$ cat src/rtl/blink_pkg.sv
`default_nettype none
// ============================================================================
// Module      : blink_pkg
// Description : Shared elaboration-time helpers for clock dividers.
//               Provides a minimum-width log2 and a 64-bit half-period.
// Revision    : 1.0 - initial release
// ============================================================================
package blink_pkg;

    // Returns max(1, ceil(log2(n))). This is the smallest counter width that
    // can hold the values 0 to n-1, and it is never zero.
    function automatic int unsigned clog2_min1(input longint unsigned n);
        int unsigned     w;
        longint unsigned v;
        w = 0;
        v = 64'd1;
        while (v < n) begin
            v = v << 1;
            w = w + 1;
        end
        return (w < 1) ? 1 : w;
    endfunction

    // Half-period in clock cycles. The multiply is done in 64 bits so that
    // high clock rates combined with long durations cannot overflow 32 bits.
    function automatic longint unsigned half_period(input longint unsigned freq,
                                                    input longint unsigned secs);
        return freq * secs;
    endfunction

endpackage
`default_nettype wire

$ cat src/rtl/blink_tick_divider.sv
`default_nettype none
// ============================================================================
// Module      : blink_tick_divider
// Description : Modulo-N counter that issues a one-cycle tick on count N-1.
// Revision    : 1.0 - initial release
// ============================================================================
module blink_tick_divider
    import blink_pkg::*;
#(
    parameter longint unsigned N = 64'd2
) (
    input  logic clk_i,
    input  logic rst_i,
    output logic tick_o
);

    localparam int unsigned       c_w    = clog2_min1(N);
    localparam logic [c_w-1:0]    c_last = c_w'(N - 64'd1);

    logic [c_w-1:0] r_count;
    logic           w_tick;

    assign w_tick = (r_count == c_last);
    assign tick_o = w_tick;

    // Count 0..N-1. The only wrap is the explicit return to zero at N-1.
    always_ff @(posedge clk_i) begin
        if (rst_i) begin
            r_count <= '0;
        end else if (w_tick) begin
            r_count <= '0;
        end else begin
            r_count <= r_count + c_w'(1);
        end
    end

endmodule
`default_nettype wire

$ cat src/rtl/blink.sv
`default_nettype none
// ============================================================================
// Module      : blink
// Description : Free-running LED blinker. Toggles a registered LED output
//               every FREQ*SECS clock cycles, giving a 50% duty square wave.
// Revision    : 1.0 - initial release
// ============================================================================
module blink
    import blink_pkg::*;
#(
    parameter longint unsigned FREQ = 64'd25_000_000,
    parameter longint unsigned SECS = 64'd1
) (
    input  logic clk_i,
    input  logic rst_i,
    output logic led_o
);

    localparam longint unsigned c_n      = half_period(FREQ, SECS);
    // Keeps the divider legal while the zero-length check below aborts.
    localparam longint unsigned c_n_safe = (c_n == 64'd0) ? 64'd1 : c_n;
    localparam int unsigned     c_w      = clog2_min1(c_n_safe);

    // A zero half-period has no meaningful behaviour, so refuse to build it.
    generate
        if (c_n == 64'd0) begin : g_bad_param
            $fatal(1, "blink: FREQ=%0d SECS=%0d gives a zero half-period", FREQ, SECS);
        end
    endgenerate

    logic w_tick;
    logic r_led;

    blink_tick_divider #(
        .N (c_n_safe)
    ) u_div (
        .clk_i  (clk_i),
        .rst_i  (rst_i),
        .tick_o (w_tick)
    );

    // Flip the LED once per half-period. Reset wins over a pending toggle.
    always_ff @(posedge clk_i) begin
        if (rst_i) begin
            r_led <= 1'b0;
        end else if (w_tick) begin
            r_led <= ~r_led;
        end
    end

    assign led_o = r_led;

endmodule
`default_nettype wire

$ cat config.mk
export PLATFORM = asap7
export DESIGN_NAME = blink
export DESIGN_NICKNAME = d
export VERILOG_FILES = /design/src/rtl/blink_pkg.sv /design/src/rtl/blink_tick_divider.sv /design/src/rtl/blink.sv
export SDC_FILE = /design/constraint.sdc
export NUM_CORES = 1
export LEC_CHECK = 0
export BUFFER_PORTS_ARGS = -buffer_cell BUFx2_ASAP7_75t_R
export CORE_MARGIN = 3
export CORE_UTILIZATION = 50
export CORNER = TC
export DETAILED_ROUTE_END_ITERATION = 8
export PLACE_DENSITY = 0.77
export REMOVE_ABC_BUFFERS = 1
export SLEW_MARGIN = 20
export SYNTH_ARGS = -nofsm -noshare
export SYNTH_HDL_FRONTEND = slang
export SYNTH_HIERARCHICAL = 1
export SYNTH_MINIMUM_KEEP_SIZE = 0
export SYNTH_SLANG_ARGS = --single-unit
$ cat constraint.sdc
# times in ps, capacitances in fF
create_clock -name clk_i -period 280 [get_ports clk_i]
set_input_delay 56 -clock clk_i [delete_from_list [all_inputs] [get_ports clk_i]]
set_output_delay 56 -clock clk_i [all_outputs]
set_load 5 [all_outputs]
# Word-level counts from Yosys, hierarchy flattened
# Index checks and enable logic that the tools add are counted.
# W data, S select, Z words.
[word_totals]
wordCells = 6
reg_bits = 26
[classes]
n_addsub = 1
n_eq_ne = 1
n_reduce_logical = 1
bitwise = 1
[ops]
columns = ["op", "n"]
rows = [
  ["$add A25 B1 Y25 const B", 1],
  ["$eq A25 B25 Y1 const B", 1],
  ["$reduce_or A2 Y1", 1],
  ["$not A1 Y1", 1],
]

# Logic depth before layout (Yosys ltp)
# Gate-level depths: netlist (run 1).
[depth]
depth_word = 2
mapped_depth = 7
mapped_depth_nobuf = 6

# By module
# The synthesis (run 1) kept the hierarchy.
[by_module_without_submodules]
columns = ["mod", "seq_area_each_um2", "n_inst", "cells_per_inst", "area_each_um2"]
rows = [
  ["blink_tick_divider", 7.290, 1, 139, 18.706],
  ["blink", 0.292, 1, 4, 0.656],
]

# Worst setup path before layout (run 1)
# OpenSTA, ideal clock, no wires.
[synth_timing]
kind = "reg2reg"
from = "reg u_div.r_count[0]"
to = "reg r_led (netlist: led_o)"
arrival_ps = 272.6
path_buffers = 1
path_stages_with_launch = 8
slack_ps = -12.8
required_ps = 259.7
cell_sequence = "DFFHQNx1 > OR5x1 > OR2x2 > OR4x2 > BUFx6f > INVx1 > XOR2x1 > NOR2x2"
[synth_via]
elab_chain_len = 1
[synth_rtl]
columns = ["element", "line", "source"]
rows = [
  ["from (decl)", "blink_tick_divider.sv:20", "logic [c_w-1:0] r_count;"],
  ["from (signal assigned)", "blink_tick_divider.sv:33", "r_count <= r_count + c_w'(1);"],
  ["$eq A25 B25 Y1", "blink_tick_divider.sv:23", "assign w_tick = (r_count == c_last);"],
  ["net w_tick", "blink.sv:31", "logic w_tick;"],
  ["to (signal assigned)", "blink.sv:47", "r_led <= ~r_led;"],
  ["to (decl)", "blink.sv:32", "logic r_led;"],
]
# The timed path passes the listed nets, and every way through them passes these cells.
# A chain may end at the register's enable or synchronous reset.

# Worst setup path in the final report (run 1)
[layout_timing]
from = "reg u_div.r_count[13]"
to = "reg r_led (netlist: led_o)"
# The elaborated chain is that of the path after synthesis.

==> key figures, run 1 <==
Placed design
  • Placer congestion estimate: 0.483
  • Placed cells: 199
  • I/O Buffers: 2
  • Post-DP HPWL: 245 µm
  • Placed cell area: 21.6 µm²
  • Dpl ws: 17.1 ps

Yosys
  • Most used standard cell by instance count after synthesis: DFFHQNx1
  • Register area share after synthesis: 39.2%
  • Xor-xnor portion of the synthesized cell area: 4.22%
  • Ys async rst share: 0%
  • #FFs+latches synth: 26
  • Main synth FF type: DFFHQNx1
  • Warnings from Yosys: 33
  • Synth Instances: 143
  • Area fraction of the dominant cell type after synthesis: 39.2%
  • Commonest cells post-synth: DFFHQNx1, AND4x2, INVx1, OR3x1, OR2x2
  • Area contributors post-synth: DFFHQNx1, AND4x2, OAI21x1
  • Compound-Gate Fraction of Synth Area: 9.79%
  • Cell area after synthesis: 19.4 µm²
  • Largest family of logic cells by synthesized area: simple AND/OR/NAND/NOR gates
  • Yosys cell types: 24
  • Average size of a mapped cell: 0.135 µm²
  • Largest area contributor in the netlist: DFFHQNx1
  • Post-synthesis simple-gate area fraction: 40.7%
  • Synthesized-area fraction occupied by adder cells: 0%

Cells and area
  • Area grow syn2layout: 13.3%
  • Fraction of layout cells with a size suffix above 1: 38.4%
  • Layout Nets: 162
  • Antenna cells: 0
  • Final instance area: 21.9 µm²
  • Multi-input logic area: 10.6 µm²
  • Filler cells: 196
  • Final Util: 60.0%
  • Post-route insts no fill: 203
  • Register Area: 7.58 µm²

Drt
  • DR DRC count: 0
  • DR vias/cell: 6.67
  • Via count: 1,354
  • TritonRoute pass-1 iters: 4
  • Detailed Route WL: 334 µm
  • Routed WL per cell: 1.65 µm
  • DRT iter0 DRCs: 36
  • Number of routed nets with antenna violations: 0

Power and ir drop
  • P_leak: 20.6 nW
  • Cell area power density: 7710 nW/µm²
  • VDD IR max: 2.84 mV
  • Total power: 0.169 mW

Clock tree
  • CTS root buffer: BUFx2
  • CTS tree: done
  • Clock slew at reported path FFs: 45 ps
  • H-Tree Level Count: 1
  • Post-CTS Resized: 0
  • Hold_buf cts: 0
  • CTS sink cnt: 26
  • Worst skew pair latency: 51 ps
  • Total CTS buffers: 3
  • Postcts setup bufs: 0
  • Clk buf depth: 2

Timing
  • Slew Viols, Final: 0
  • Worst Max-Slew Pin Slew: 93.7 ps
  • Endpoints failing hold: 0
  • Final WS setup: 13.4 ps
  • Clock period minus final worst setup slack: 267 ps
  • Layout Skew: 4.89 ps
  • Max_slew headroom: 70.7%
  • # setup viols final: 0
  • Max Clk Rate: 3750 MHz
  • Final Cycle Share: 95.2%
  • RSZ-0062 raised after global routing: false

Worst setup path
  • Critical Path Source: u_div/r_count[13]$_SDFF_PP0_
  • CP Capture Type: flip-flop
  • R2R cell count: 6
  • Register-to-register setup slack: 13 ps
  • Worst r2r src: u_div/r_count[13]$_SDFF_PP0_
  • Crit path max fanout: 6
  • Worst reg2reg endpoint: led_o$_SDFFE_PP0P_
  • Critical Path End: led_o$_SDFFE_PP0P_
  • Startpoint Class: flip-flop
  • Req. time, crit path: 320 ps
  • Critical path class: flip-flop to flip-flop
  • Worst EP arrival: 306 ps

Floorplanning
  • Row cnt: 22
  • Starting Density: 52.9%
  • Die area: 149 µm²
  • Core ar.: 36.6 µm²
  • Die height: 12.2 µm
  • I/O pin cnt: 3
  • Die X: 12.2 µm

Hold path
  • Hold crit path type: primary input to flip-flop

Global route
  • First-pass GRT wire length: 566 µm
  • Total track usage: 2.75%
  • Vias in the first global route: 1,288
  • Global route overflow: 0
  • Pin count of the biggest net entering global routing: 26

Run status
  • Status: finished, final reports clean

Flow run
  • Max_cap viols: 0
==> worst min path at each step <==
stage,start,endpoint,cells past startpoint
after floorplan,rst_i,led_o$_SDFFE_PP0P_,1
after global placement,u_div/r_count[4]$_SDFF_PP0_,u_div/r_count[4]$_SDFF_PP0_,2
after detailed placement,u_div/r_count[3]$_SDFF_PP0_,u_div/r_count[3]$_SDFF_PP0_,2
after CTS,rst_i,led_o$_SDFFE_PP0P_,2
after global routing,rst_i,led_o$_SDFFE_PP0P_,2
final,rst_i,led_o$_SDFFE_PP0P_,2
==> routing by layer <==
metal	share of wire [%]	global-route usage, %	vias to the layer above	wire length [µm]
M6	0	0	0	0
M3	50	5.50	52	168
M4	5.7	0.797	9	19
M2	41	6.16	745	138
M1	-	-	548	-
M5	2.4	0.784	0	8
M7	0	0	-	0
==> worst max-delay path, cell delays in order (launching register included) <==
cell	delay, ps
DFFHQNx1	69
OR4x1	60
OR2x2	33
OR4x2	48
INVx1	16
XOR2x1	16
NOR2x2	11
==> where the power goes <==
part / internal, mW / total [mW] / leakage (nW) / switching (mW)
clock network: 0.0176 / 0.0510 / 0.341 / 0.0333
registers: 0.110 / 0.111 / 5.70 / 0.000799
logic: 0.00371 / 0.00737 / 14.6 / 0.00365
total: 0.131 / 0.169 / 20.6 / 0.0378
==> cells by family after synthesis <==
family / after synthesis
buf+inv: 19
flops: 26
xor+xnor: 5
simple gates: 78
compound gates: 15
==> through the flow <==
stage	hold WS, ps	setup TNS, ps
5_1_grt	8.65	0
3_3_place_gp	69.2	0
3_5_place_dp	70.3	0
6_report	11.0	0
2_1_floorplan	52.1	-19.3
4_1_cts	10.4	0
==> registers in the layout, summed over array words and instances (netlist names) <==
name and cells:
led_o 1, u_div/r_count 25
==> layout make-up <==
cell class | count | area share, %
Multi-Input combinational cell | 98 | 48.2
Clock buffer | 4 | 1.53
Tap cell | 44 | 5.85
Inverter | 12 | 2.39
Sequential cell | 26 | 34.6
Timing Repair Buffer | 19 | 7.44
==> cell usage in the layout, fill, tap and decap left out <==
master / instances
OR2x2: 11
AND3x1: 1
OAI21x1: 10
XNOR2x2: 2
NOR2x1: 2
AND4x2: 14
NOR3x1: 2
AND3x2: 5
INVx1: 12
OR3x1: 12
OR5x1: 4
BUFx2: 5
OR4x1: 10
AO21x1: 3
NAND2x1: 10
AO31x2: 2
XOR2x2: 2
XOR2x1: 1
OR4x2: 1
DFFHQNx1: 26
AND4x1: 5
BUFx4f: 1
NOR2x2: 1
BUFx3: 17
(Power assumes the default switching activity.)
==> run 2: changes to the inputs <==
--- a/config.mk
+++ b/config.mk
@@ -7,10 +7,10 @@
 export LEC_CHECK = 0
 export BUFFER_PORTS_ARGS = -buffer_cell BUFx2_ASAP7_75t_R
 export CORE_MARGIN = 3
-export CORE_UTILIZATION = 50
+export CORE_UTILIZATION = 40
 export CORNER = TC
 export DETAILED_ROUTE_END_ITERATION = 8
-export PLACE_DENSITY = 0.77
+export PLACE_DENSITY = 0.65
 export REMOVE_ABC_BUFFERS = 1
 export SLEW_MARGIN = 20
 export SYNTH_ARGS = -nofsm -noshare
==> key figures, run 2 (synthesis results as in run 1) <==
Run status
  • Status: finished, final reports clean

Hold path
  • Hold crit path type: primary input to flip-flop
  • Hold Path Depth: 2

Worst setup path
  • Cell count along the critical path: 4
  • Top delay family on crit path: simple AND/OR/NAND/NOR gates
  • Crit path max fanout: 5
  • CP Capture Type: flip-flop
  • Worst EP arrival: 310 ps
  • Worst path slowest cell: DFFHQNx1
  • Critical path class: flip-flop to flip-flop
  • Cell chain of the critical path: OR5x1, OR5x1, XOR2x2, AND3x2
  • Delay of the slowest critical-path stage: 67 ps
  • Startpoint Class: flip-flop
  • R2R cell count: 4
  • Most used cell, CP: OR5x1
  • Req. time, crit path: 318 ps
  • Worst path buffer plus inverter count: 0

Flow run
  • Max_cap viols: 0

Clock tree
  • CTS root buffer: BUFx2
  • CTS tree: done
  • Worst skew pair latency: 50 ps
  • Total CTS buffers: 3
  • CTS sink cnt: 26
  • Postcts setup bufs: 0
  • Clock slew at reported path FFs: 42 ps
  • Hold_buf cts: 0
  • Clk buf depth: 2
  • H-Tree Level Count: 1

Drt
  • DR DRC count: 0
  • Detailed Route WL: 323 µm
  • DR vias/cell: 6.62
  • TritonRoute pass-1 iters: 2
  • Via count: 1,343
  • Number of routed nets with antenna violations: 0
  • DRT iter0 DRCs: 32
  • Routed WL per cell: 1.59 µm

Cells and area
  • Antenna cells: 0
  • Most frequent cells in the layout: DFFHQNx1, AND4x2, BUFx3
  • Top reg by flops: u_div/r_count
  • Commonest non-fill, non-tap cell in the layout: DFFHQNx1
  • Area grow syn2layout: 12.4%
  • Post-route insts no fill: 203
  • Max reg flops: 25
  • Layout Nets: 159
  • Fraction of layout cells with a size suffix above 1: 37.4%

Global route
  • Total track usage: 2.42%
  • Vias in the first global route: 1,280
  • Pin count of the biggest net entering global routing: 26
  • Global route overflow: 0
  • First-pass GRT wire length: 551 µm

Timing
  • # setup viols final: 0
  • Max Clk Rate: 3670 MHz
  • Layout Skew: 4.76 ps
  • Max_slew headroom: 79.2%
  • RSZ-0062 raised after global routing: false
  • Final Cycle Share: 97.2%
  • Final WS setup: 7.78 ps
  • Endpoints failing hold: 0
  • Worst Max-Slew Pin Slew: 66.5 ps
  • Clock period minus final worst setup slack: 272 ps
  • Slew Viols, Final: 0

Placed design
  • Dpl ws: 7.30 ps
  • Post-DP HPWL: 236 µm
  • I/O Buffers: 2
  • Placed cells: 200
  • Placer congestion estimate: 0.509

Power and ir drop
  • VDD IR max: 1.96 mV
  • Cell area power density: 7390 nW/µm²
  • P_leak: 20.1 nW

Floorplanning
  • Core ar.: 44.8 µm²
  • I/O pin cnt: 3
  • Die height: 13.0 µm
  • Row cnt: 24
  • Die area: 168 µm²
  • Starting Density: 43.2%
  • Die X: 13.0 µm
-- run 2: worst paths after layout --
path / from / to / slack [ps]
worst min-delay path: rst_i / led_o$_SDFFE_PP0P_ / 12
worst max register to register: u_div/r_count[3]$_SDFF_PP0_ / u_div/r_count[9]$_SDFF_PP0_ / 8
worst min register to register: u_div/r_count[13]$_SDFF_PP0_ / u_div/r_count[13]$_SDFF_PP0_ / 69
worst max-delay path: u_div/r_count[3]$_SDFF_PP0_ / u_div/r_count[9]$_SDFF_PP0_ / 8
-- run 2: per-stage QoR --
stage          cell area, µm²  power (mW)  utilization, %  hold slack (ps)  TNS [ps]
4_1_cts                  21.7       0.162            48.5             10.9         0
3_5_place_dp             21.5       0.124            48.0             70.2         0
2_1_floorplan            18.7       0.121               -             52.1     -19.3
3_3_place_gp             21.5       0.123            48.0             69.8         0
6_report                 21.8       0.161            48.6             12.0         0
5_1_grt                  21.8       0.165            48.6             8.69         0
-- run 2: area by class of cell --
type | instances | area, µm²
well taps | 48 | 1.40
inverters | 12 | 0.525
repair buffers | 16 | 1.43
flip-flops and latches | 26 | 7.58
clock buffers | 3 | 0.219
multi-input cells | 98 | 10.6
fillers | 244 | 23.0
-- run 2: layer usage --
| layer | routed length [µm] | vias up | global-route usage, % | share of wire (%) |
|---|---|---|---|---|
| M4 | 15 | 6 | 0.999 | 4.6 |
| M6 | 0 | 0 | 0 | 0 |
| M2 | 131 | 751 | 5.03 | 41 |
| M1 | - | 541 | - | - |
| M3 | 170 | 45 | 5.17 | 53 |
| M7 | 0 | - | 0 | 0 |
| M5 | 6 | 0 | 0.363 | 1.9 |
-- run 2: repair_timing --
item	CTS	global route
endpoints found under the hold margin	0	0
gates resized for setup	0	1
setup endpoints to repair	0	5
-- run 2: where the power goes --
part | internal (mW) | switching (mW)
Sequential | 0.110 | 0.000999
Combinational | 0.00370 | 0.00363
Clock | 0.0113 | 0.0310
Total | 0.125 | 0.0356
==> run 3: changes to the inputs <==
--- a/config.mk
+++ b/config.mk
@@ -5,11 +5,12 @@
 export SDC_FILE = /design/constraint.sdc
 export NUM_CORES = 1
 export LEC_CHECK = 0
-export BUFFER_PORTS_ARGS = -buffer_cell BUFx2_ASAP7_75t_R
+export BUFFER_PORTS_ARGS = -buffer_cell BUFx4_ASAP7_75t_R
 export CORE_MARGIN = 3
 export CORE_UTILIZATION = 40
 export CORNER = TC
 export DETAILED_ROUTE_END_ITERATION = 8
+export GPL_ROUTABILITY_DRIVEN = 0
 export PLACE_DENSITY = 0.65
 export REMOVE_ABC_BUFFERS = 1
 export SLEW_MARGIN = 20
==> constraint.sdc (replaced) <==
# times in ps, capacitances in fF
create_clock -name clk_i -period 250 [get_ports clk_i]
set_input_delay 50 -clock clk_i [delete_from_list [all_inputs] [get_ports clk_i]]
set_output_delay 50 -clock clk_i [all_outputs]
set_load 5 [all_outputs]
==> key figures, run 3 (synthesis results as in run 1) <==
Power and ir drop
  • Cell area power density: 7790 nW/µm²
  • VDD IR max: 2.18 mV
  • Total power: 0.191 mW
  • P_leak: 26.5 nW

Cells and area
  • Commonest non-fill, non-tap cell in the layout: BUFx3
  • Antenna cells: 0
  • Layout Nets: 184
  • Most frequent cells in the layout: BUFx3, DFFHQNx1, AND4x2
  • Top reg by flops: u_div/r_count
  • Fraction of layout cells with a size suffix above 1: 47.5%
  • Max reg flops: 25
  • Area grow syn2layout: 26.5%

Timing
  • Layout Skew: 4.41 ps
  • Final Cycle Share: 102%
  • Setup TNS: -46.8 ps
  • Slew Viols, Final: 0
  • Max Clk Rate: 3910 MHz
  • Worst Max-Slew Pin Slew: 66.3 ps
  • Max_slew headroom: 79.3%
  • Endpoints failing hold: 0
  • RSZ-0062 raised after global routing: true
  • Clock period minus final worst setup slack: 256 ps
  • Final WS setup: -6.00 ps
  • # setup viols final: 17

Clock tree
  • Clk buf depth: 2
  • CTS tree: done
  • CTS root buffer: BUFx2
  • Clock slew at reported path FFs: 45 ps
  • H-Tree Level Count: 1
  • Total CTS buffers: 3
  • CTS sink cnt: 26
  • Worst skew pair latency: 52 ps
  • Hold_buf cts: 0

Drt
  • DR vias/cell: 6.24
  • Detailed Route WL: 349 µm
  • TritonRoute pass-1 iters: 2
  • Routed WL per cell: 1.52 µm
  • DR DRC count: 0
  • Number of routed nets with antenna violations: 0
  • Via count: 1,428
  • DRT iter0 DRCs: 67

Global route
  • Total track usage: 2.63%
  • Vias in the first global route: 1,366
  • Pin count of the biggest net entering global routing: 26
  • First-pass GRT wire length: 591 µm
  • Global route overflow: 0

Worst setup path
  • Register-to-register setup slack: -6 ps
  • Req. time, crit path: 304 ps
  • Critical path class: flip-flop to flip-flop
  • R2R cell count: 7
  • Crit path max fanout: 4
  • Startpoint Class: flip-flop
  • CP Capture Type: flip-flop
  • Worst r2r src: u_div/r_count[7]$_SDFF_PP0_
  • Worst reg2reg endpoint: led_o$_SDFFE_PP0P_
  • Worst EP arrival: 310 ps

Hold path
  • Hold_sp: rst_i
  • WHS Endpoint: led_o$_SDFFE_PP0P_
  • Hold Path Depth: 2
  • Hold crit path type: primary input to flip-flop

Floorplanning
  • Core ar.: 44.8 µm²
  • Starting Density: 43.2%
  • Die height: 13.0 µm
  • I/O pin cnt: 3
  • Die X: 13.0 µm
  • Die area: 168 µm²
  • Row cnt: 24

Run status
  • Status: complete, but fails checks
  • Failing checks: setup timing

Placed design
  • Post-DP HPWL: 249 µm
  • I/O Buffers: 2

Flow run
  • Max_cap viols: 0
-- run 3: where the power goes --
part,switching [mW],internal (mW),total (mW)
Combinational,0.00429,0.00437,0.00868
Sequential,0.000894,0.123,0.124
Clock,0.0381,0.0197,0.0578
-- run 3: layer usage --
| metal | GRT usage [%] | part of all wire [%] | routed length (µm) |
|---|---|---|---|
| M7 | 0 | 0 | 0 |
| M6 | 0 | 0 | 0 |
| M5 | 0.484 | 1.7 | 6 |
| M4 | 1.07 | 6.0 | 21 |
| M3 | 5.23 | 50 | 174 |
| M2 | 5.86 | 42 | 147 |
-- run 3: metrics by stage --
stage	setup slack [ps]	area [µm²]	hold WS (ps)	utilization, %	cells
finish	-6.00	24.5	5.21	54.7	229
global route	-8.94	24.5	1.60	54.7	229
CTS	-8.02	23.8	6.87	53.1	224
detailed placement	-11.3	23.4	71.0	52.3	220
global placement	-8.86	23.4	69.8	52.3	220
floorplan	-49.3	18.7	46.1	-	136
-- run 3: how the worst max path moves through the flow --
stage	from	endpoint	slack [ps]	cells past startpoint
2_1_floorplan	u_div/r_count[0]$_SDFF_PP0_	led_o$_SDFFE_PP0P_	-49	6
3_3_place_gp	u_div/r_count[3]$_SDFF_PP0_	u_div/r_count[9]$_SDFF_PP0_	-9	4
3_5_place_dp	u_div/r_count[3]$_SDFF_PP0_	u_div/r_count[9]$_SDFF_PP0_	-11	4
4_1_cts	u_div/r_count[0]$_SDFF_PP0_	u_div/r_count[21]$_SDFF_PP0_	-8	5
5_1_grt	u_div/r_count[3]$_SDFF_PP0_	led_o$_SDFFE_PP0P_	-9	6
6_report	u_div/r_count[7]$_SDFF_PP0_	led_o$_SDFFE_PP0P_	-6	7
-- run 3: cell type report --
cell class,instances,area [µm²]
Fill cell,225,20.3
Tap cell,48,1.40
Multi-Input combinational cell,98,10.7
Sequential cell,26,7.58
Timing Repair Buffer,41,3.91
Inverter,12,0.539
Clock buffer,4,0.335
-- run 3: worst max-delay path: stages (launching register included) --
cell and delay, ps:
DFFHQNx1 72, BUFx3 25, NAND2x1 7, OR5x1 47, OR4x2 55, INVx2 13
XOR2x1 25, NOR2x2 13
-- run 3: repair_timing --
item                       CTS  global route
gates resized for setup      1             3
pin swaps                    4             8
gates cloned                 0             0
setup endpoints to repair   25            25
setup buffers                0             5
